The PDK used here is ASAP7 with modified .lib files: the timing, capacitance and power values were changed, while the .lef, .gds and wire RC files are unchanged. All results below are for the modified .lib, and differ from what the original PDK gives.

==> config.mk <==
export PLATFORM = asap7
export DESIGN_NAME = wimax_deinterleaver_flat
export DESIGN_NICKNAME = d
export VERILOG_FILES = /design/src/rtl/wimax_pkg.sv /design/src/rtl/wimax_deinterleaver_if.sv /design/src/rtl/wimax_deint_addr_gen.sv /design/src/rtl/wimax_deinterleaver.sv /design/src/flat_wrapper.sv
export SDC_FILE = /design/constraint.sdc
export NUM_CORES = 1
export LEC_CHECK = 0
export BC_NLDM_LIB_FILES = /design/modified/asap7sc7p5t_AO_RVT_FF_nldm_211120.lib /design/modified/asap7sc7p5t_INVBUF_RVT_FF_nldm_220122.lib /design/modified/asap7sc7p5t_OA_RVT_FF_nldm_211120.lib /design/modified/asap7sc7p5t_SIMPLE_RVT_FF_nldm_211120.lib /design/modified/asap7sc7p5t_SEQ_RVT_FF_nldm_220123.lib
export BUFFER_PORTS_ARGS = -buffer_cell BUFx2_ASAP7_75t_R
export CAP_MARGIN = 30
export CORE_ASPECT_RATIO = 0.6
export CORE_MARGIN = 1.2
export CORE_UTILIZATION = 30
export CORNER = BC
export CTS_CLUSTER_SIZE = 14
export DETAILED_ROUTE_END_ITERATION = 7
export GPL_TIMING_DRIVEN = 0
export HOLD_SLACK_MARGIN = 2.0
export MAX_ROUTING_LAYER = M5
export PLACE_DENSITY = 0.54
export SETUP_SLACK_MARGIN = 40.0
export SLEW_MARGIN = 20
export SYNTH_ARGS = -nofsm -noshare
export SYNTH_HDL_FRONTEND = slang
export SYNTH_SLANG_ARGS = --single-unit
==> constraint.sdc <==
# times in ps, capacitances in fF
create_clock -name clk -period 230 [get_ports clk]
set_clock_uncertainty 5 [all_clocks]
set_input_delay 0 -clock clk [delete_from_list [all_inputs] [get_ports clk]]
set_output_delay 0 -clock clk [all_outputs]
set_load 2 [all_outputs]
==> src/rtl/wimax_pkg.sv <==
// Shared constants and index type for the 802.16e QPSK block deinterleaver.
package wimax_pkg;

  localparam int WIMAX_NCBPS = 192;
  localparam int WIMAX_D     = 16;
  localparam int WIMAX_ROWS  = WIMAX_NCBPS / WIMAX_D;

  typedef logic [$clog2(WIMAX_NCBPS)-1:0] bit_idx_t;

endpackage

==> src/rtl/wimax_deinterleaver_if.sv <==
// Bit-serial stream bundle: demodulator-side input and FEC-side output of the deinterleaver.
interface wimax_deinterleaver_if;

  // Both streams use valid/ready: a bit moves on a rising clock edge where
  // valid & ready are both high; the source holds its bit stable while valid & ~ready.
  logic in_bit;
  logic in_valid;
  logic in_ready;
  logic out_bit;
  logic out_valid;
  logic out_ready;
  logic out_last;

  modport slave (
    input  in_bit,
    input  in_valid,
    output in_ready,
    output out_bit,
    output out_valid,
    input  out_ready,
    output out_last
  );

  modport master (
    output in_bit,
    output in_valid,
    input  in_ready,
    input  out_bit,
    input  out_valid,
    output out_ready,
    input  out_last
  );

endinterface

==> src/rtl/wimax_deint_addr_gen.sv <==
// Write-address generator: walks k = D*(j mod ROWS) + floor(j/ROWS) with counters only.
module wimax_deint_addr_gen
  import wimax_pkg::*;
#(
  parameter int NCBPS = WIMAX_NCBPS,
  parameter int D     = WIMAX_D
) (
  input  logic                     clk,
  input  logic                     reset_N,
  input  logic                     step,
  output logic [$clog2(NCBPS)-1:0] k,
  output logic                     last
);

  localparam int ROWS = NCBPS / D;
  localparam int W    = $clog2(NCBPS);

  typedef logic [W-1:0] idx_t;

  localparam idx_t ROW_LAST = idx_t'(ROWS - 1);
  localparam idx_t COL_LAST = idx_t'(D - 1);
  localparam idx_t K_STEP   = idx_t'(D);
  localparam idx_t ONE      = idx_t'(1);

  idx_t row_q, row_d;
  idx_t col_q, col_d;
  idx_t kb_q, kb_d;
  logic row_end;

  always_comb begin
    row_end = (row_q == ROW_LAST);
    last    = row_end && (col_q == COL_LAST);
    k       = kb_q + col_q;
  end

  // row tracks j mod ROWS, col tracks floor(j/ROWS), kb_q tracks D*row.
  always_comb begin
    row_d = row_q;
    col_d = col_q;
    kb_d  = kb_q;
    if (step) begin
      if (last) begin
        row_d = '0;
        col_d = '0;
        kb_d  = '0;
      end else if (row_end) begin
        row_d = '0;
        kb_d  = '0;
        col_d = col_q + ONE;
      end else begin
        row_d = row_q + ONE;
        kb_d  = kb_q + K_STEP;
      end
    end
  end

  always_ff @(posedge clk or negedge reset_N) begin
    if (!reset_N) begin
      row_q <= '0;
      col_q <= '0;
      kb_q  <= '0;
    end else begin
      row_q <= row_d;
      col_q <= col_d;
      kb_q  <= kb_d;
    end
  end

endmodule

==> src/rtl/wimax_deinterleaver.sv <==
// Ping-pong block deinterleaver: one bank fills in permuted order while the other drains linearly.
module wimax_deinterleaver
  import wimax_pkg::*;
#(
  parameter int NCBPS = WIMAX_NCBPS,
  parameter int D     = WIMAX_D
) (
  input  logic                   clk,
  input  logic                   reset_N,
  wimax_deinterleaver_if.slave   bus
);

  localparam int W = $clog2(NCBPS);

  typedef logic [W-1:0] idx_t;

  localparam idx_t K_LAST = idx_t'(NCBPS - 1);
  localparam idx_t ONE    = idx_t'(1);

  logic             wr_sel_q, wr_sel_d;
  logic             rd_sel_q, rd_sel_d;
  logic [1:0]       full_q, full_d;
  idx_t             rd_k_q, rd_k_d;
  logic [NCBPS-1:0] mem_q [2];

  idx_t wr_k;
  logic wr_last;
  logic in_ready;
  logic out_valid;
  logic in_fire;
  logic out_fire;
  logic rd_last;

  wimax_deint_addr_gen #(
    .NCBPS (NCBPS),
    .D     (D)
  ) u_addr_gen (
    .clk     (clk),
    .reset_N (reset_N),
    .step    (in_fire),
    .k       (wr_k),
    .last    (wr_last)
  );

  always_comb begin
    in_ready  = ~full_q[wr_sel_q];
    out_valid = full_q[rd_sel_q];
    rd_last   = (rd_k_q == K_LAST);
    in_fire   = bus.in_valid & in_ready;
    out_fire  = out_valid & bus.out_ready;
  end

  // Writer only touches a non-full bank and reader only a full one, so the
  // two full-flag updates below can never collide on the same bank.
  always_comb begin
    full_d   = full_q;
    wr_sel_d = wr_sel_q;
    rd_sel_d = rd_sel_q;
    rd_k_d   = rd_k_q;
    if (in_fire && wr_last) begin
      full_d[wr_sel_q] = 1'b1;
      wr_sel_d         = ~wr_sel_q;
    end
    if (out_fire) begin
      if (rd_last) begin
        full_d[rd_sel_q] = 1'b0;
        rd_sel_d         = ~rd_sel_q;
        rd_k_d           = '0;
      end else begin
        rd_k_d = rd_k_q + ONE;
      end
    end
  end

  always_ff @(posedge clk or negedge reset_N) begin
    if (!reset_N) begin
      wr_sel_q <= 1'b0;
      rd_sel_q <= 1'b0;
      full_q   <= '0;
      rd_k_q   <= '0;
    end else begin
      wr_sel_q <= wr_sel_d;
      rd_sel_q <= rd_sel_d;
      full_q   <= full_d;
      rd_k_q   <= rd_k_d;
    end
  end

  // Storage needs no reset: nothing is read until its full flag is set.
  always_ff @(posedge clk) begin
    if (in_fire) begin
      mem_q[wr_sel_q][wr_k] <= bus.in_bit;
    end
  end

  assign bus.in_ready  = in_ready;
  assign bus.out_valid = out_valid;
  assign bus.out_bit   = out_valid & mem_q[rd_sel_q][rd_k_q];
  assign bus.out_last  = out_valid & rd_last;

endmodule

==> src/flat_wrapper.sv <==
// flat-port wrapper written by rule: the top's interface ports become plain ports
module wimax_deinterleaver_flat import wimax_pkg::*;
#(
  parameter int NCBPS = WIMAX_NCBPS,
  parameter int D     = WIMAX_D
)
  (clk, reset_N, bus_in_bit, bus_in_valid, bus_in_ready, bus_out_bit, bus_out_valid, bus_out_ready, bus_out_last);
  wimax_deinterleaver_if bus_i ();
  input  logic clk;
  input  logic reset_N;
  input wire logic [$bits(bus_i.in_bit)-1:0] bus_in_bit;
  input wire logic [$bits(bus_i.in_valid)-1:0] bus_in_valid;
  output wire logic [$bits(bus_i.in_ready)-1:0] bus_in_ready;
  output wire logic [$bits(bus_i.out_bit)-1:0] bus_out_bit;
  output wire logic [$bits(bus_i.out_valid)-1:0] bus_out_valid;
  input wire logic [$bits(bus_i.out_ready)-1:0] bus_out_ready;
  output wire logic [$bits(bus_i.out_last)-1:0] bus_out_last;
  assign bus_i.in_bit = bus_in_bit;
  assign bus_i.in_valid = bus_in_valid;
  assign bus_in_ready = bus_i.in_ready;
  assign bus_out_bit = bus_i.out_bit;
  assign bus_out_valid = bus_i.out_valid;
  assign bus_i.out_ready = bus_out_ready;
  assign bus_out_last = bus_i.out_last;
  wimax_deinterleaver #(.NCBPS(NCBPS), .D(D)) u_core (.clk(clk), .reset_N(reset_N), .bus(bus_i));
endmodule
==> asap7_excerpts/config.mk <==
# Some lines of asap7/config.mk
# A value set with ?= is a default, which the design's own settings replace.
export DONT_USE_CELLS          = *x1p*_ASAP7* *xp*_ASAP7*
export DONT_USE_CELLS          += SDF* ICG*
export MIN_ROUTING_LAYER       ?= M2
export MIN_CLK_ROUTING_LAYER   ?= M4
export MAX_ROUTING_LAYER       ?= M7
==> asap7_excerpts/tech.lef <==
# Some lines of asap7/lef/asap7_tech_1x_201209.lef
LAYER M1
  TYPE ROUTING ;
  DIRECTION VERTICAL ;
  PITCH 0.036 ;
  WIDTH 0.018 ;
END M1
LAYER M2
  TYPE ROUTING ;
  DIRECTION HORIZONTAL ;
  WIDTH 0.018 ;
  PITCH 0.045 0.036 ;
END M2
LAYER M3
  TYPE ROUTING ;
  DIRECTION VERTICAL ;
  PITCH 0.036 ;
  WIDTH 0.018 ;
END M3
LAYER M4
  TYPE ROUTING ;
  DIRECTION HORIZONTAL ;
  PITCH 0.048 ;
  WIDTH 0.024 ;
END M4
LAYER M5
  TYPE ROUTING ;
  DIRECTION VERTICAL ;
  PITCH 0.048 ;
  WIDTH 0.024 ;
END M5
LAYER M6
  TYPE ROUTING ;
  DIRECTION HORIZONTAL ;
  PITCH 0.064 ;
  WIDTH 0.032 ;
END M6
LAYER M7
  TYPE ROUTING ;
  DIRECTION VERTICAL ;
  PITCH 0.064 ;
  WIDTH 0.032 ;
  TYPE ROUTING ;
  DIRECTION VERTICAL ;
END M7
# Some lines of asap7/lef/asap7sc7p5t_28_R_1x_220121a.lef
SITE asap7sc7p5t
  CLASS CORE ;
  SIZE 0.054 BY 0.270 ;
END asap7sc7p5t
==> asap7_excerpts/setRC.tcl <==
# Some lines of asap7/setRC.tcl
# kohm/um and fF/um, for estimates until the routed wires are extracted.
set_layer_rc -layer M2 -resistance 4.62311E-02 -capacitance 1.84542E-01
set_layer_rc -layer M3 -resistance 3.63251E-02 -capacitance 1.53955E-01
set_layer_rc -layer M4 -resistance 2.03083E-02 -capacitance 1.89434E-01
set_layer_rc -layer M5 -resistance 1.93005E-02 -capacitance 1.71593E-01
set_layer_rc -layer M6 -resistance 1.18619E-02 -capacitance 1.76146E-01
set_layer_rc -layer M7 -resistance 1.25311E-02 -capacitance 1.47030E-01
set_wire_rc -signal -resistance 3.23151E-02 -capacitance 1.73323E-01
set_wire_rc -clock -resistance 5.13971E-02 -capacitance 1.44549E-01
==> asap7_excerpts/modified/cells.lib <==
/* Modified .lib (not the original ASAP7 values) */
/* Excerpt of the modified library that the flow read. It holds, for a selection of cell families,
   the type with the most instances after synthesis of run 1. It also covers part of the worst setup
   path after synthesis of run 1. Some of that path's arcs have their delay table, with only the
   index points near the path's slews and loads. Of an arc's conditions, only those that set its
   delay on the path are kept. The other tables are samples, cut to their first index points. Units
   and nominal conditions, the same in each file, are given once. Everything else is left out. */
/* /design/modified/asap7sc7p5t_AO_RVT_FF_nldm_211120.lib (modified) */
library (asap7sc7p5t_AO_RVT_FF_nldm_211120) {
  delay_model : table_lookup;
  capacitive_load_unit (1,ff);
  leakage_power_unit : "1pW";
  time_unit : "1ps";
  voltage_unit : "1V";
  nom_voltage : 0.77;
  lu_table_template (delay_template_7x7_x1) {
    variable_1 : input_net_transition;
    variable_2 : total_output_net_capacitance;
  }
  cell (AO21x1_ASAP7_75t_R) {
    area : 0.08748;
    leakage_power () {
      value : 118.922;
    }
    pin (Y) {
      direction : output;
      function : "(A1 * A2) + (B)";
    }
    pin (A1) {
      direction : input;
      capacitance : 0.551807;
    }
    pin (A2) {
      direction : input;
      capacitance : 0.564414;
    }
    pin (B) {
      direction : input;
      capacitance : 0.564672;
    }
  }
  cell (AO22x1_ASAP7_75t_R) {
    area : 0.13122;
    pin (Y) {
      direction : output;
      function : "(A1 * A2) + (B1 * B2)";
      timing () {
        related_pin : "B1";
        timing_sense : positive_unate;
        timing_type : combinational;
        when : "(!A1 * A2 * B2)";
        cell_fall (delay_template_7x7_x1) {
          index_1 ("5, 10, 20");
          index_2 ("0.72, 1.44");
          values ( \
            "17.7238, 20.0688", \
            "19.1103, 21.4505", \
            "22.2384, 24.5558" \
          );
        }
      }
    }
    pin (A1) {
      direction : input;
      capacitance : 0.369458;
    }
    pin (A2) {
      direction : input;
      capacitance : 0.401473;
    }
    pin (B1) {
      direction : input;
      capacitance : 0.391143;
    }
    pin (B2) {
      direction : input;
      capacitance : 0.414855;
    }
  }
}
/* /design/modified/asap7sc7p5t_INVBUF_RVT_FF_nldm_220122.lib (modified) */
library (asap7sc7p5t_INVBUF_RVT_FF_nldm_211120) {
  lu_table_template (delay_template_7x7_x1) {
    variable_1 : input_net_transition;
    variable_2 : total_output_net_capacitance;
  }
  cell (BUFx2_ASAP7_75t_R) {
    area : 0.0729;
    leakage_power () {
      value : 68.7131;
    }
    pin (Y) {
      direction : output;
      function : "A";
      timing () {
        related_pin : "A";
        timing_sense : positive_unate;
        timing_type : combinational;
        cell_fall (delay_template_7x7_x1) {
          index_1 ("5, 10");
          index_2 ("1.44, 2.88, 5.76, 11.52");
          values ( \
            "7.90311, 9.20724, 11.4584, 15.5542", \
            "8.86947, 10.1746, 12.4085, 16.503" \
          );
        }
      }
    }
    pin (A) {
      direction : input;
      capacitance : 0.519338;
    }
  }
  cell (INVx1_ASAP7_75t_R) {
    area : 0.04374;
    leakage_power () {
      value : 31.6377;
    }
    pin (Y) {
      direction : output;
      function : "!A";
      timing () {
        related_pin : "A";
        timing_sense : negative_unate;
        timing_type : combinational;
        cell_fall (delay_template_7x7_x1) {
          index_1 ("10, 20, 40");
          index_2 ("0.72, 1.44");
          values ( \
            "4.0782, 5.47633", \
            "5.13457, 7.01054", \
            "6.4522, 8.98152" \
          );
        }
      }
    }
    pin (A) {
      direction : input;
      capacitance : 0.622182;
    }
  }
}
/* /design/modified/asap7sc7p5t_OA_RVT_FF_nldm_211120.lib (modified) */
library (asap7sc7p5t_OA_RVT_FF_nldm_211120) {
  lu_table_template (delay_template_7x7_x1) {
    variable_1 : input_net_transition;
    variable_2 : total_output_net_capacitance;
  }
  cell (OA211x2_ASAP7_75t_R) {
    area : 0.11664;
    leakage_power () {
      value : 105.475;
    }
    pin (Y) {
      direction : output;
      function : "(A1 * B * C) + (A2 * B * C)";
    }
    pin (A1) {
      direction : input;
      capacitance : 0.476226;
    }
    pin (A2) {
      direction : input;
      capacitance : 0.501969;
    }
    pin (B) {
      direction : input;
      capacitance : 0.384575;
    }
    pin (C) {
      direction : input;
      capacitance : 0.39359;
    }
  }
  cell (OA21x2_ASAP7_75t_R) {
    area : 0.10206;
    pin (Y) {
      direction : output;
      function : "(A1 * B) + (A2 * B)";
      timing () {
        related_pin : "A2";
        timing_sense : positive_unate;
        timing_type : combinational;
        cell_fall (delay_template_7x7_x1) {
          index_1 ("5, 10");
          index_2 ("1.44, 2.88, 5.76");
          values ( \
            "12.1614, 13.9506, 16.9196", \
            "13.1673, 14.9198, 17.8861" \
          );
        }
      }
    }
    pin (A1) {
      direction : input;
      capacitance : 0.544154;
    }
    pin (A2) {
      direction : input;
      capacitance : 0.570671;
    }
    pin (B) {
      direction : input;
      capacitance : 0.559962;
    }
  }
}
/* /design/modified/asap7sc7p5t_SIMPLE_RVT_FF_nldm_211120.lib (modified) */
library (asap7sc7p5t_SIMPLE_RVT_FF_nldm_250407) {
  lu_table_template (delay_template_7x7) {
    variable_1 : input_net_transition;
    variable_2 : total_output_net_capacitance;
  }
  power_lut_template (power_template_7x7) {
    variable_1 : input_transition_time;
    variable_2 : total_output_net_capacitance;
  }
  cell (AND2x2_ASAP7_75t_R) {
    area : 0.08748;
    pin (Y) {
      direction : output;
      function : "(A * B)";
      timing () {
        related_pin : "B";
        timing_sense : positive_unate;
        timing_type : combinational;
        cell_fall (delay_template_7x7) {
          index_1 ("5, 10, 20");
          index_2 ("1.44, 2.88, 5.76");
          values ( \
            "11.84, 13.7467, 16.994", \
            "13.2358, 15.1427, 18.393", \
            "15.9542, 17.848, 21.1126" \
          );
        }
      }
    }
    pin (A) {
      direction : input;
      capacitance : 0.571182;
    }
    pin (B) {
      direction : input;
      capacitance : 0.582781;
    }
  }
  cell (AND3x1_ASAP7_75t_R) {
    area : 0.08748;
    cell_leakage_power : 51.5858;
    leakage_power () {
      value : 51.5858;
    }
    pin (Y) {
      direction : output;
      function : "(A * B * C)";
      internal_power () {
        related_pin : "C";
        rise_power (power_template_7x7) {
          index_1 ("5, 10");
          index_2 ("0.72, 1.44");
          values ( \
            "0.293321, 0.301287", \
            "0.284672, 0.292552" \
          );
        }
      }
    }
    pin (A) {
      direction : input;
      capacitance : 0.659855;
    }
    pin (B) {
      direction : input;
      capacitance : 0.618571;
    }
    pin (C) {
      direction : input;
      capacitance : 0.651871;
    }
  }
  cell (MAJx2_ASAP7_75t_R) {
    area : 0.13122;
    cell_leakage_power : 225.051;
    leakage_power () {
      value : 225.051;
    }
    pin (Y) {
      direction : output;
      function : "(A * B) + (A * C) + (B * C)";
      timing () {
        related_pin : "A";
        timing_sense : positive_unate;
        timing_type : combinational;
        cell_rise (delay_template_7x7) {
          index_1 ("5, 10");
          index_2 ("1.44, 2.88");
          values ( \
            "9.54511, 11.0219", \
            "10.3747, 11.8492" \
          );
        }
      }
    }
    pin (A) {
      direction : input;
      capacitance : 0.719497;
    }
    pin (B) {
      direction : input;
      capacitance : 1.36326;
    }
    pin (C) {
      direction : input;
      capacitance : 1.174;
    }
  }
  cell (NAND2x1_ASAP7_75t_R) {
    area : 0.08748;
    cell_leakage_power : 86.1669;
    leakage_power () {
      value : 86.1669;
    }
    pin (Y) {
      direction : output;
      function : "(!A) + (!B)";
      timing () {
        related_pin : "A";
        timing_sense : negative_unate;
        timing_type : combinational;
        cell_rise (delay_template_7x7) {
          index_1 ("5, 10");
          index_2 ("0.72, 1.44");
          values ( \
            "5.9713, 7.51304", \
            "7.23336, 8.78431" \
          );
        }
      }
      internal_power () {
        related_pin : "B";
        rise_power (power_template_7x7) {
          index_1 ("5, 10");
          index_2 ("0.72, 1.44");
          values ( \
            "0.269352, 0.294488", \
            "0.245665, 0.267473" \
          );
        }
      }
    }
    pin (A) {
      direction : input;
      capacitance : 1.11135;
    }
    pin (B) {
      direction : input;
      capacitance : 1.11297;
    }
  }
  cell (NOR2x1_ASAP7_75t_R) {
    area : 0.08748;
    cell_leakage_power : 42.2031;
    leakage_power () {
      value : 42.2031;
    }
    pin (Y) {
      direction : output;
      function : "(!A * !B)";
      timing () {
        related_pin : "A";
        timing_sense : negative_unate;
        timing_type : combinational;
        cell_rise (delay_template_7x7) {
          index_1 ("5, 10");
          index_2 ("0.72, 1.44");
          values ( \
            "3.91273, 5.00209", \
            "4.61554, 5.73967" \
          );
        }
      }
    }
    pin (A) {
      direction : input;
      capacitance : 1.03497;
    }
    pin (B) {
      direction : input;
      capacitance : 1.04898;
    }
  }
  cell (OR3x1_ASAP7_75t_R) {
    area : 0.08748;
    cell_leakage_power : 91.7364;
    leakage_power () {
      value : 91.7364;
    }
    pin (Y) {
      direction : output;
      function : "(A) + (B) + (C)";
    }
    pin (A) {
      direction : input;
      capacitance : 0.653695;
    }
    pin (B) {
      direction : input;
      capacitance : 0.613187;
    }
    pin (C) {
      direction : input;
      capacitance : 0.646268;
    }
  }
  cell (OR4x1_ASAP7_75t_R) {
    area : 0.10206;
    pin (Y) {
      direction : output;
      function : "(A) + (B) + (C) + (D)";
      timing () {
        related_pin : "B";
        timing_sense : positive_unate;
        timing_type : combinational;
        cell_fall (delay_template_7x7) {
          index_1 ("5, 10, 20");
          index_2 ("0.72, 1.44");
          values ( \
            "19.9395, 22.3613", \
            "20.7361, 23.1515", \
            "22.534, 24.9434" \
          );
        }
      }
    }
    pin (A) {
      direction : input;
      capacitance : 0.65693;
    }
    pin (B) {
      direction : input;
      capacitance : 0.613645;
    }
    pin (C) {
      direction : input;
      capacitance : 0.612334;
    }
    pin (D) {
      direction : input;
      capacitance : 0.630443;
    }
  }
  cell (TIEHIx1_ASAP7_75t_R) {
    area : 0.04374;
    cell_leakage_power : 0.709174;
    leakage_power () {
      value : 0.709174;
    }
    pin (H) {
      direction : output;
      function : "1";
    }
  }
  cell (XNOR2x2_ASAP7_75t_R) {
    area : 0.16038;
    cell_leakage_power : 236.178;
    leakage_power () {
      value : 236.178;
    }
    pin (Y) {
      direction : output;
      function : "(A * B) + (!A * !B)";
      timing () {
        related_pin : "A";
        timing_sense : non_unate;
        timing_type : combinational;
        cell_rise (delay_template_7x7) {
          index_1 ("5, 10");
          index_2 ("1.44, 2.88, 5.76");
          values ( \
            "17.2103, 19.0922, 22.471", \
            "18.1693, 20.0557, 23.4311" \
          );
        }
      }
    }
    pin (A) {
      direction : input;
      capacitance : 0.85497;
    }
    pin (B) {
      direction : input;
      capacitance : 0.801329;
    }
  }
}
/* /design/modified/asap7sc7p5t_SEQ_RVT_FF_nldm_220123.lib (modified) */
library (asap7sc7p5t_SEQ_RVT_FF_nldm_220123) {
  lu_table_template (delay_template_7x7) {
    variable_1 : input_net_transition;
    variable_2 : total_output_net_capacitance;
  }
  power_lut_template (passive_power_template_7x1) {
    variable_1 : input_transition_time;
  }
  cell (DFFASRHQNx1_ASAP7_75t_R) {
    area : 0.37908;
    pin (QN) {
      direction : output;
      function : "IQN";
      timing () {
        related_pin : "CLK";
        timing_sense : non_unate;
        timing_type : rising_edge;
        cell_rise (delay_template_7x7) {
          index_1 ("5, 10, 20");
          index_2 ("1.44, 2.88, 5.76, 11.52");
          values ( \
            "25.9045, 29.6355, 35.8294, 46.3657", \
            "26.8806, 30.6134, 36.806, 47.366", \
            "28.6139, 32.3463, 38.5409, 49.0969" \
          );
        }
      }
    }
    pin (CLK) {
      direction : input;
      capacitance : 0.543404;
    }
    pin (D) {
      direction : input;
      capacitance : 0.673303;
    }
    pin (RESETN) {
      direction : input;
      capacitance : 0.867142;
    }
    pin (SETN) {
      direction : input;
      capacitance : 1.25762;
    }
    ff (IQN,IQNN) {
      clear : "!SETN";
      clocked_on : "CLK";
      next_state : "!D";
      preset : "!RESETN";
    }
  }
  cell (DFFHQNx1_ASAP7_75t_R) {
    area : 0.2916;
    leakage_power () {
      value : 204.949;
    }
    pin (QN) {
      direction : output;
      function : "IQN";
    }
    pin (CLK) {
      direction : input;
      capacitance : 0.563771;
      internal_power () {
        when : "(!D * !QN)";
        fall_power (passive_power_template_7x1) {
          index_1 ("5, 10, 20");
          values ( \
            "0.642345, 0.63716, 0.632546" \
          );
        }
      }
    }
    pin (D) {
      direction : input;
      capacitance : 0.671058;
    }
    ff (IQN,IQNN) {
      clocked_on : "CLK";
      next_state : "!D";
    }
  }
}
Results with the modified .lib:
* After elaboration in Yosys (flattened, before gate mapping)
Memories as Yosys holds them, arrays and structs flattened. Cells that the tools add are included.
Storage, ports and cells: register bits after elaboration 36, RAM bits 384, bits of input ports 5, output and inout bits 4, memories kept 1
Operators by class: add/subtract/negate cells 5, $lt $le $gt $ge 7, eq/ne operators 3, muxes and demuxes 24, bitwise logic cells 10, reductions and logical operators 8
Memory list:
- u_core.mem_q | words 2, bits a word 192, read ports 1, clocked after Yosys merged registers in 0, wr ports 1, RTL line wimax_deinterleaver.sv:24 | logic [NCBPS-1:0] mem_q [2];
Operators with widths (number):
- $mux W192 | 1
- $mux W8 | 7
- $add A8 B1 Y8 const B | 3
- $lt A8 B9 Y1 const B | 2
- $eq A8 B4 Y1 const B | 2
- $mux W1 | 9
- $add A8 B5 Y8 const B | 1
- $add A8 B8 Y8 | 1
- $bmux W1 S8 | 1
- $demux W1 S8 | 1
- $eq A8 B8 Y1 const B | 1
- $ge A8 B1 Y1 const B | 1
- $mux W2 | 3
- $logic_and A1 B1 Y1 | 5
- $and A1 B1 Y1 | 4
- $lt A1 B2 Y1 const B | 2
- $reduce_and A2 Y1 | 2
- $not A1 Y1 | 3
- $and A2 B2 Y2 | 1
- $demux W1 S1 | 2
- $ge A1 B1 Y1 const B | 2
- $not A2 Y2 | 1
- $or A2 B2 Y2 | 1
- $reduce_bool A2 Y1 | 1

* Depth between registers and ports, before layout
Gate-level depths: netlist of run 1.
word-level depth 9, mapped depth 12, gate-level depth less buffers 9

* Modules after synthesis
From an unflattened synthesis of run 1, not the netlist that was laid out.
Second synthesis, totals: cell total of the unflattened synthesis 2753, area, all modules 332.803 um^2
Modules (own cells, without submodules):
- wimax_deinterleaver | instances 1, cells an instance 2648, area each 316.109 um^2, seq. area each 116.523 um^2
- wimax_deint_addr_gen | instances 1, cells an instance 105, area each 16.694 um^2, seq. area each 7.582 um^2

* Worst setup path after synthesis of run 1
OpenSTA, ideal clock, no wires.
path kind flip-flop to output port, from register u_core.rd_k_q[1], to output bus_out_bit, data arrival time 178.6 ps, slack 46.4 ps, stages on the path, launching flop included 11, path buffers 2, cells stage by stage DFFASRHQNx1 INVx1 AND2x2 BUFx2 BUFx2 OA211x2 OR4x1 AO21x1 AO33x2 AO22x1 OA21x2
Between the ends: cells in the longest elaborated chain, start to end 3
RTL lines:
- start: declaration | RTL line wimax_deinterleaver.sv:23 | idx_t rd_k_q, rd_k_d;
- start signal: assignment | RTL line wimax_deinterleaver.sv:85 | rd_k_q <= rd_k_d;
- $bmux W1 S8 | RTL line wimax_deinterleaver.sv:98 | assign bus.out_bit = out_valid & mem_q[rd_sel_q][rd_k_q];
- $mux W1 (implied by the code) | RTL line wimax_deinterleaver.sv:98
- $and A1 B1 Y1 | RTL line wimax_deinterleaver.sv:98
- end: declaration | RTL line flat_wrapper.sv:14 | output wire logic [$bits(bus_i.out_bit)-1:0] bus_out_bit;
No other way between the ends. The select of a mux whose other input is x is not followed.

* Final worst setup path of run 1
from register u_core.rd_sel_q, to output bus_out_bit
Between the ends: cells in the longest elaborated chain, start to end 4, elaborated cells on any way between the ends 6, classes of those cells mux (4); bitwise (1); memory (1)
RTL lines:
- start: declaration | RTL line wimax_deinterleaver.sv:21 | logic rd_sel_q, rd_sel_d;
- start signal: assignment | RTL line wimax_deinterleaver.sv:83 | rd_sel_q <= rd_sel_d;
- $mem_v2 Z2 W192
- $bmux W1 S8 | RTL line wimax_deinterleaver.sv:98
- $mux W1 (implied by the code) | RTL line wimax_deinterleaver.sv:98
- $and A1 B1 Y1 * | RTL line wimax_deinterleaver.sv:98
Mark *: on every way between the ends. The rest lies on a longest branch, timed or not. The select of a mux whose other input is x is not followed.

* Cells and area after synthesis of run 1, for the excerpt's cell types
Instances and area:
- DFFHQNx1 | number 384, total area 111.974 um^2
- NAND2x1 | number 312, total area 27.294 um^2
- AND3x1 | number 244, total area 21.345 um^2
- BUFx2 | number 234, total area 17.059 um^2
- INVx1 | number 201, total area 8.792 um^2
- AO21x1 | number 192, total area 16.796 um^2
- OA211x2 | number 161, total area 18.779 um^2
- OR3x1 | number 157, total area 13.734 um^2
- NOR2x1 | number 136, total area 11.897 um^2
- AND2x2 | number 128, total area 11.197 um^2
- OA21x2 | number 125, total area 12.758 um^2
- DFFASRHQNx1 | number 32, total area 12.131 um^2
- OR4x1 | number 21, total area 2.143 um^2
- XNOR2x2 | number 14, total area 2.245 um^2
- AO22x1 | number 5, total area 0.656 um^2
- MAJx2 | number 1, total area 0.131 um^2
- TIEHIx1 | number 1, total area 0.044 um^2
- other types (21) | number 402, total area 44.323 um^2
- all cells | number 2750, total area 333.299 um^2

* Slew, load and delay along the worst setup path after synthesis of run 1
OpenSTA, ideal clock, no wires.
Launch: path kind flip-flop to output port, clock arrival at the launching flip-flop 0.0 ps
Arcs:
- DFFASRHQNx1 | pins CLK->QN, transitions rise->rise, input transition 0.0 ps, fanout 6, output load 3.75 fF, arc delay 30.5 ps
- INVx1 | pins A->Y, transitions rise->fall, input transition 20.7 ps, fanout 1, output load 0.58 fF, arc delay 4.8 ps
- AND2x2 | pins B->Y, transitions fall->fall, input transition 5.6 ps, fanout 3, output load 1.56 fF, arc delay 12.2 ps
- BUFx2 | pins A->Y, transitions fall->fall, input transition 6.4 ps, fanout 10, output load 4.14 fF, arc delay 10.5 ps
- BUFx2 | pins A->Y, transitions fall->fall, input transition 7.9 ps, fanout 10, output load 4.27 fF, arc delay 10.9 ps
- OA211x2 | pins B->Y, transitions fall->fall, input transition 8.1 ps, fanout 1, output load 0.61 fF, arc delay 17.9 ps
- OR4x1 | pins B->Y, transitions fall->fall, input transition 6.6 ps, fanout 1, output load 0.54 fF, arc delay 19.6 ps
- AO21x1 | pins A1->Y, transitions fall->fall, input transition 7.6 ps, fanout 1, output load 0.43 fF, arc delay 14.0 ps
- AO33x2 | pins A2->Y, transitions fall->fall, input transition 5.8 ps, fanout 1, output load 0.39 fF, arc delay 26.7 ps
- AO22x1 | pins B1->Y, transitions fall->fall, input transition 8.5 ps, fanout 1, output load 0.57 fF, arc delay 18.2 ps
- OA21x2 | pins A2->Y, transitions fall->fall, input transition 7.4 ps, fanout 1, output load 2.00 fF, arc delay 13.3 ps
At the end point: data arrival time 178.6 ps, required time 225.0 ps, slack 46.4 ps

Results with the modified .lib:
==> impl_metrics.tcl, run 1 <==
set metrics [dict create \
    status "complete, but fails checks" \
    violations "negative setup slack" \
    rows 95 \
    cts_made_buffers 35 \
    max-slew-margin-rel_pct 74.5 \
    detail_route.vias_per_cell 9.00 \
    core_area_um2 1100 \
    hpwl_um 9440 \
    synth-main-ff-cell "DFFHQNx1" \
    routed_wirelength_um 13800 \
    gp_congestion 0.726 \
    seq_area_frac_synth_pct 37.2 \
    crit_fanout 10 \
    port_buffers 7 \
    wl_per_cell_um 4.25 \
    grt_max_degree 27 \
    min_path_cells 5 \
    p_leak_nw 340 \
    grt_pass1_wl_um 17700 \
    r2r_slack_ps 29 \
    antenna_cells 0 \
    avgSynthCellArea_um2 0.121 \
    drv_cap 0 \
    ir_drop_mv 9.80 \
    synthToLayoutAreaGrowth_pct 18.0 \
    root_buffer "BUFx16f" \
    rr_startpoint "u_core.wr_sel_q" \
    place_area_um2 342 \
    worstMarginPinSlew_ps 81.7 \
    finalCritPeriodShare_pct 117 \
    clkTransAtPathRegs_ps 8 \
    timing.fmax_mhz 3730 \
    dr.pass1.iters 5 \
    drtAntennaViolNets 0 \
    crit_type "flip-flop to output port" \
    pre_cts_ws_ps -8.55 \
    grt_overflow 0 \
    drive_gt1_share_pct 37.1 \
    critPathLaunchType "flip-flop" \
    rsz0062_at_grt "true" \
    worstRegToRegCells 14 \
    synthArstFlopShare_pct 7.69 \
    worstPathRequired_ps 225 \
    fin_cells 3242 \
    syn_area_um2 333 \
    first_global_vias 21737 \
    setup_violations 1 \
    htreeDepth 2 \
    die_h_um 28.2 \
    final.min_clock_period_ps 268 \
    fill_cells 5176 \
    worst_ep_arrival_time_ps 263 \
    hold_class "input port to flip-flop" \
    dp_cells 3026 \
    routed-wl-m3_um 5000 \
    synth_cell_type_count 38 \
    layout_setup_ws_ps -38.1 \
    rr_endpoint "u_core.mem_q[0][132]" \
    multi_input_area_um2 185 \
    post-route-drc-count 0 \
    clockBufferDepth 3 \
    io_pins 9 \
    final_cell_mix "384 x DFFHQNx1, 280 x NAND2x1, 240 x AND3x1" \
    nNetsFinal 3004 \
    seqCellArea_um2 124 \
    powerDensity_nw_per_um2 17200 \
    wl_m4_um 2740 \
    yosysWarnings 1 \
    final.setup.tns_ps -38.1 \
    drt_iter0_drc 898 \
    min_from "bus_in_bit" \
    whs_endpoint "u_core.mem_q[0][50]" \
    die-area_um2 1280 \
    stdcell_area_um2 393 \
    grt_usage_pct 15.9 \
    p_total_w 0.00675 \
    insertion_delay_ps 41 \
    syn_inst 2750 \
    cts_tree "done" \
    start_util_pct 30.2 \
    cp-end-kind "output port" \
    cts.sinks 416 \
    final_common_cell "DFFHQNx1" \
    fp.dieW_um 45.4 \
    slew_violations 0 \
    vias 29176 \
    hold_violations 0 \
    ys_ff_latch 416 \
    routedLengthm2_um 5900 \
]
synth_stat cells (all sizes together), types with 2 or more instances:
cell       instances  area (µm²)
AOI21            114        13.3
XNOR2             14        2.25
OA211            161        18.8
DFFASRHQN         32        12.1
XOR2              12        1.92
AND4               2       0.204
NOR2             136        11.9
NAND2            312        27.3
OR2              119        10.4
OAI21             74        8.63
AO22               6       0.802
BUF              261        19.9
AO221             10        1.46
AO21             192        16.8
INV              204        8.97
DFFHQN           384         112
OR3              157        13.7
AND3             244        21.3
OR4               21        2.14
OA33               5       0.729
AND2             134        12.1
AO33               2       0.292
AO32               8       0.933
OR5               14        1.63
OA21             125        12.8
worst max-delay path by stage:
stage / to / cells past startpoint / slack, ps / start
final: bus_out_bit / 13 / -38 / u_core.rd_sel_q
after CTS: bus_out_bit / 12 / -31 / u_core.rd_sel_q
after floorplan: bus_out_bit / 10 / 46 / u_core.rd_k_q[1]
after global placement: bus_out_bit / 11 / -10 / u_core.rd_k_q[1]
after global routing: bus_out_bit / 11 / -35 / u_core.rd_k_q[0]
after detailed placement: bus_out_bit / 11 / -9 / u_core.rd_k_q[1]
critical path, cell delays in order (launching register included):
cell         delay, ps
DFFASRHQNx1         27
BUFx6f               8
BUFx6f               8
BUFx12f              8
BUFx6f              10
BUFx4f              12
NAND2x1              9
OA211x2             20
OR4x1               21
AO32x1              25
OA22x2              15
OA211x2             15
OA21x2              13
BUFx3                8
per-stage QoR:
stage	hold slack, ps	utilization [%]
2_1_floorplan	-15.8	-
3_3_place_gp	8.64	31.0
3_5_place_dp	9.62	31.0
4_1_cts	2.15	34.0
5_1_grt	8.42	35.7
6_report	8.82	35.7
flip-flops by register name, indices dropped and copies added (netlist names):
signal / flops
u_core.rd_sel_q: 1
u_core.full_q: 2
u_core.u_addr_gen.kb_q: 4
u_core.u_addr_gen.row_q: 8
u_core.wr_sel_q: 1
u_core.rd_k_q: 8
u_core.mem_q: 384
u_core.u_addr_gen.col_q: 8
cells by family after synthesis:
group                      after synthesis  synth area share (%)
AOI/OAI and AO/OA                      701                  22.6
xor gates and xnor gates                26                  1.25
adders and majority gates                1                0.0394
buffers and inverters                  465                  8.65
DFF                                    416                  37.2
other                                    1                0.0131
and+or+nand+nor                       1140                  30.3
power breakdown:
group / switching, W / internal [W] / total (W)
registers: 0.000109 / 0.00262 / 0.00273
logic: 0.000891 / 0.000444 / 0.00134
clock network: 0.00117 / 0.00151 / 0.00268
repair_timing:
action | 4_1_cts | 5_1_grt
hold buffers | 23 | 0
pin swaps | 52 | 117
gates resized for setup | 237 | 255
cloned | 2 | 8
endpoints found under the setup margin | 373 | 244
hold endpoints to repair | 94 | 0
setup buffers | 66 | 75
metal layers:
layer	up-vias	track usage (%)	share of wire (%)
M1	9676	-	-
M5	0	0.926	1.1
M2	16325	34.9	43
M4	215	6.80	20
M3	2960	18.2	36
M6	0	-	0
M7	-	-	0
cell type report:
class	count	area share [%]
multi-input combinational	1868	47.1
sequential	416	31.6
buffer	261	7.71
timing repair buffer	181	5.06
clock buffer	40	3.99
inverter	204	2.31
tap	238	1.76
tie	32	0.356
clock inverter	2	0.133
(Power assumes the default switching activity.)
==> run 2: changes to the inputs <==
--- a/config.mk
+++ b/config.mk
@@ -17,7 +17,7 @@
 export GPL_TIMING_DRIVEN = 0
 export HOLD_SLACK_MARGIN = 2.0
 export MAX_ROUTING_LAYER = M5
-export PLACE_DENSITY = 0.54
+export PLACE_DENSITY = 0.51
 export SETUP_SLACK_MARGIN = 40.0
 export SLEW_MARGIN = 20
 export SYNTH_ARGS = -nofsm -noshare
Results with the modified .lib:
==> run 2 against run 1 <==
Net effect:
- first-iteration DRC count fell by 15%
- critical path depth fell by 2
- fmax fell by 0.90%
- power rose by 0.94%
- final area rose by 4.0%
- the flow still finishes with violations (negative setup slack)
- sequential cell count did not move
==> impl_metrics.tcl, run 2 (same netlist as run 1, synthesis figures left out) <==
set metrics [dict create \
    grt_busiest_layer "M2" \
    cts_made_buffers 35 \
    rsz0062_at_grt "true" \
    setup_violations 1 \
    cts_tree "done" \
    fp.dieW_um 45.4 \
    final_common_cell "DFFHQNx1" \
    layout_setup_ws_ps -40.5 \
    worst_ep_arrival_time_ps 266 \
    drive_gt1_share_pct 39.6 \
    die-area_um2 1280 \
    hpwl_um 9560 \
    final.min_clock_period_ps 271 \
    grt_util_m2_pct 36.3 \
    cp_slowest_cell "AO33x2" \
    start_util_pct 30.2 \
    final_core_util_pct 37.1 \
    port_buffers 7 \
    cp_common_cell "BUFx6f" \
    seqCellArea_um2 124 \
    finalCritPeriodShare_pct 118 \
    crit_fanout 10 \
    synthToLayoutAreaGrowth_pct 22.8 \
    routed_wirelength_um 14600 \
    drt_iter0_drc 767 \
    wl_per_cell_um 4.36 \
    gp_congestion 0.719 \
    use_m3_pct 19.3 \
    crit_chain "BUFx6f, BUFx12f, BUFx6f, BUFx4f, OA211x2, OR5x1, AND3x1, AO33x2, AO22x1, OA21x2, BUFx3" \
    critPathLaunchType "flip-flop" \
    violations "negative setup slack" \
    globalRoutem4Util_pct 6.82 \
    grt_max_degree 27 \
    die_h_um 28.2 \
    status "complete, but fails checks" \
    cts.sinks 416 \
    hold_violations 0 \
    p_leak_nw 358 \
    clkTransAtPathRegs_ps 7 \
    slew_violations 0 \
    crit_type "flip-flop to output port" \
    antenna_cells 0 \
    largest_register_ffs 384 \
    core_area_um2 1100 \
    fill_cells 5321 \
    cp-end-kind "output port" \
    grt_pass1_wl_um 18400 \
    grt_usage_pct 16.6 \
    root_buffer "BUFx16f" \
    insertion_delay_ps 42 \
    powerDensity_nw_per_um2 16600 \
    post-route-drc-count 0 \
    rows 95 \
    multi_input_area_um2 186 \
    p_total_w 0.00681 \
    final_cell_mix "384 x DFFHQNx1, 264 x NAND2x1, 241 x AND3x1" \
    max-slew-margin-rel_pct 77.6 \
    drtAntennaViolNets 0 \
    worst_path_largest_cell_delay_ps 34 \
    dr.pass1.iters 4 \
    io_pins 9 \
    timing.fmax_mhz 3700 \
    regMostFlops "u_core.mem_q" \
    clockBufferDepth 3 \
    worstMarginPinSlew_ps 71.8 \
    hold_class "input port to asynchronous set/reset pin" \
    ir_drop_mv 8.39 \
    first_global_vias 22258 \
    nNetsFinal 3113 \
    worstPathRequired_ps 225 \
    detail_route.vias_per_cell 8.89 \
    vias 29783 \
    htreeDepth 2 \
    drv_cap 0 \
    grt_overflow 0 \
]
run 2: final timing paths:
kind,startpoint,to,slack (ps),depth (start not counted)
max in group asynchronous,reset_N,u_core.rd_k_q[4],171,10
min in group clk,bus_in_bit,u_core.mem_q[0][50],8,5
min,reset_N,u_core.rd_k_q[5],8,9
max,u_core.rd_sel_q,bus_out_bit,-41,11
min reg2reg,u_core.u_addr_gen.row_q[3],u_core.u_addr_gen.row_q[3],22,1
max reg2reg,u_core.wr_sel_q,u_core.mem_q[0][124],27,17
run 2: critical path, delay by kind of cell (launching register included):
kind | cells | cell delay (ps)
AOI/OAI and AO/OA | 4 | 86
buffers and inverters | 5 | 47
and+or+nand+nor | 2 | 42
DFF | 1 | 31
run 2: layer usage:
| layer | share of wire, % | wire length, µm | vias up |
|---|---|---|---|
| M6 | 0 | 0 | 0 |
| M7 | 0 | 0 | - |
| M4 | 21 | 3000 | 183 |
| M3 | 36 | 5330 | 3075 |
| M1 | - | - | 9894 |
| M5 | 0.86 | 126 | 0 |
| M2 | 42 | 6140 | 16631 |
run 2: layout make-up:
cell class,instances,area share (%)
multi-input cells,1868,45.5
flip-flops and latches,416,30.3
repair buffers,290,8.78
plain buffers,261,7.20
clock buffers,41,3.88
inverters,204,2.22
well taps,238,1.70
tie cells,32,0.342
clock inverters,1,0.0214
run 2: power breakdown:
group,leakage [nW],internal [W],switching [W]
clock,13.0,0.00152,0.00116
combinational,265,0.000484,0.000918
sequential,80.2,0.00262,0.000109
run 2: repair_timing:
item                       4_1_cts  5_1_grt
setup buffers                   90      151
gates resized for setup        332      277
pin swaps                       89      185
hold endpoints to repair        78        0
hold buffers                    24        0
setup endpoints to repair      369      301
cloned                           4       14
run 2: stage by stage:
step           setup WS [ps]  instances  setup TNS [ps]  area [µm²]  hold WS (ps)
5_1_grt                -39.1       3351           -39.1         409          8.02
6_report               -40.5       3351           -40.5         409          8.29
2_1_floorplan           46.4       2781               0         335         -15.8
3_5_place_dp           -6.48       3026           -6.48         342          9.02
4_1_cts                -32.4       3186           -32.4         381          2.82
3_3_place_gp           -10.0       3026           -10.0         342          9.71
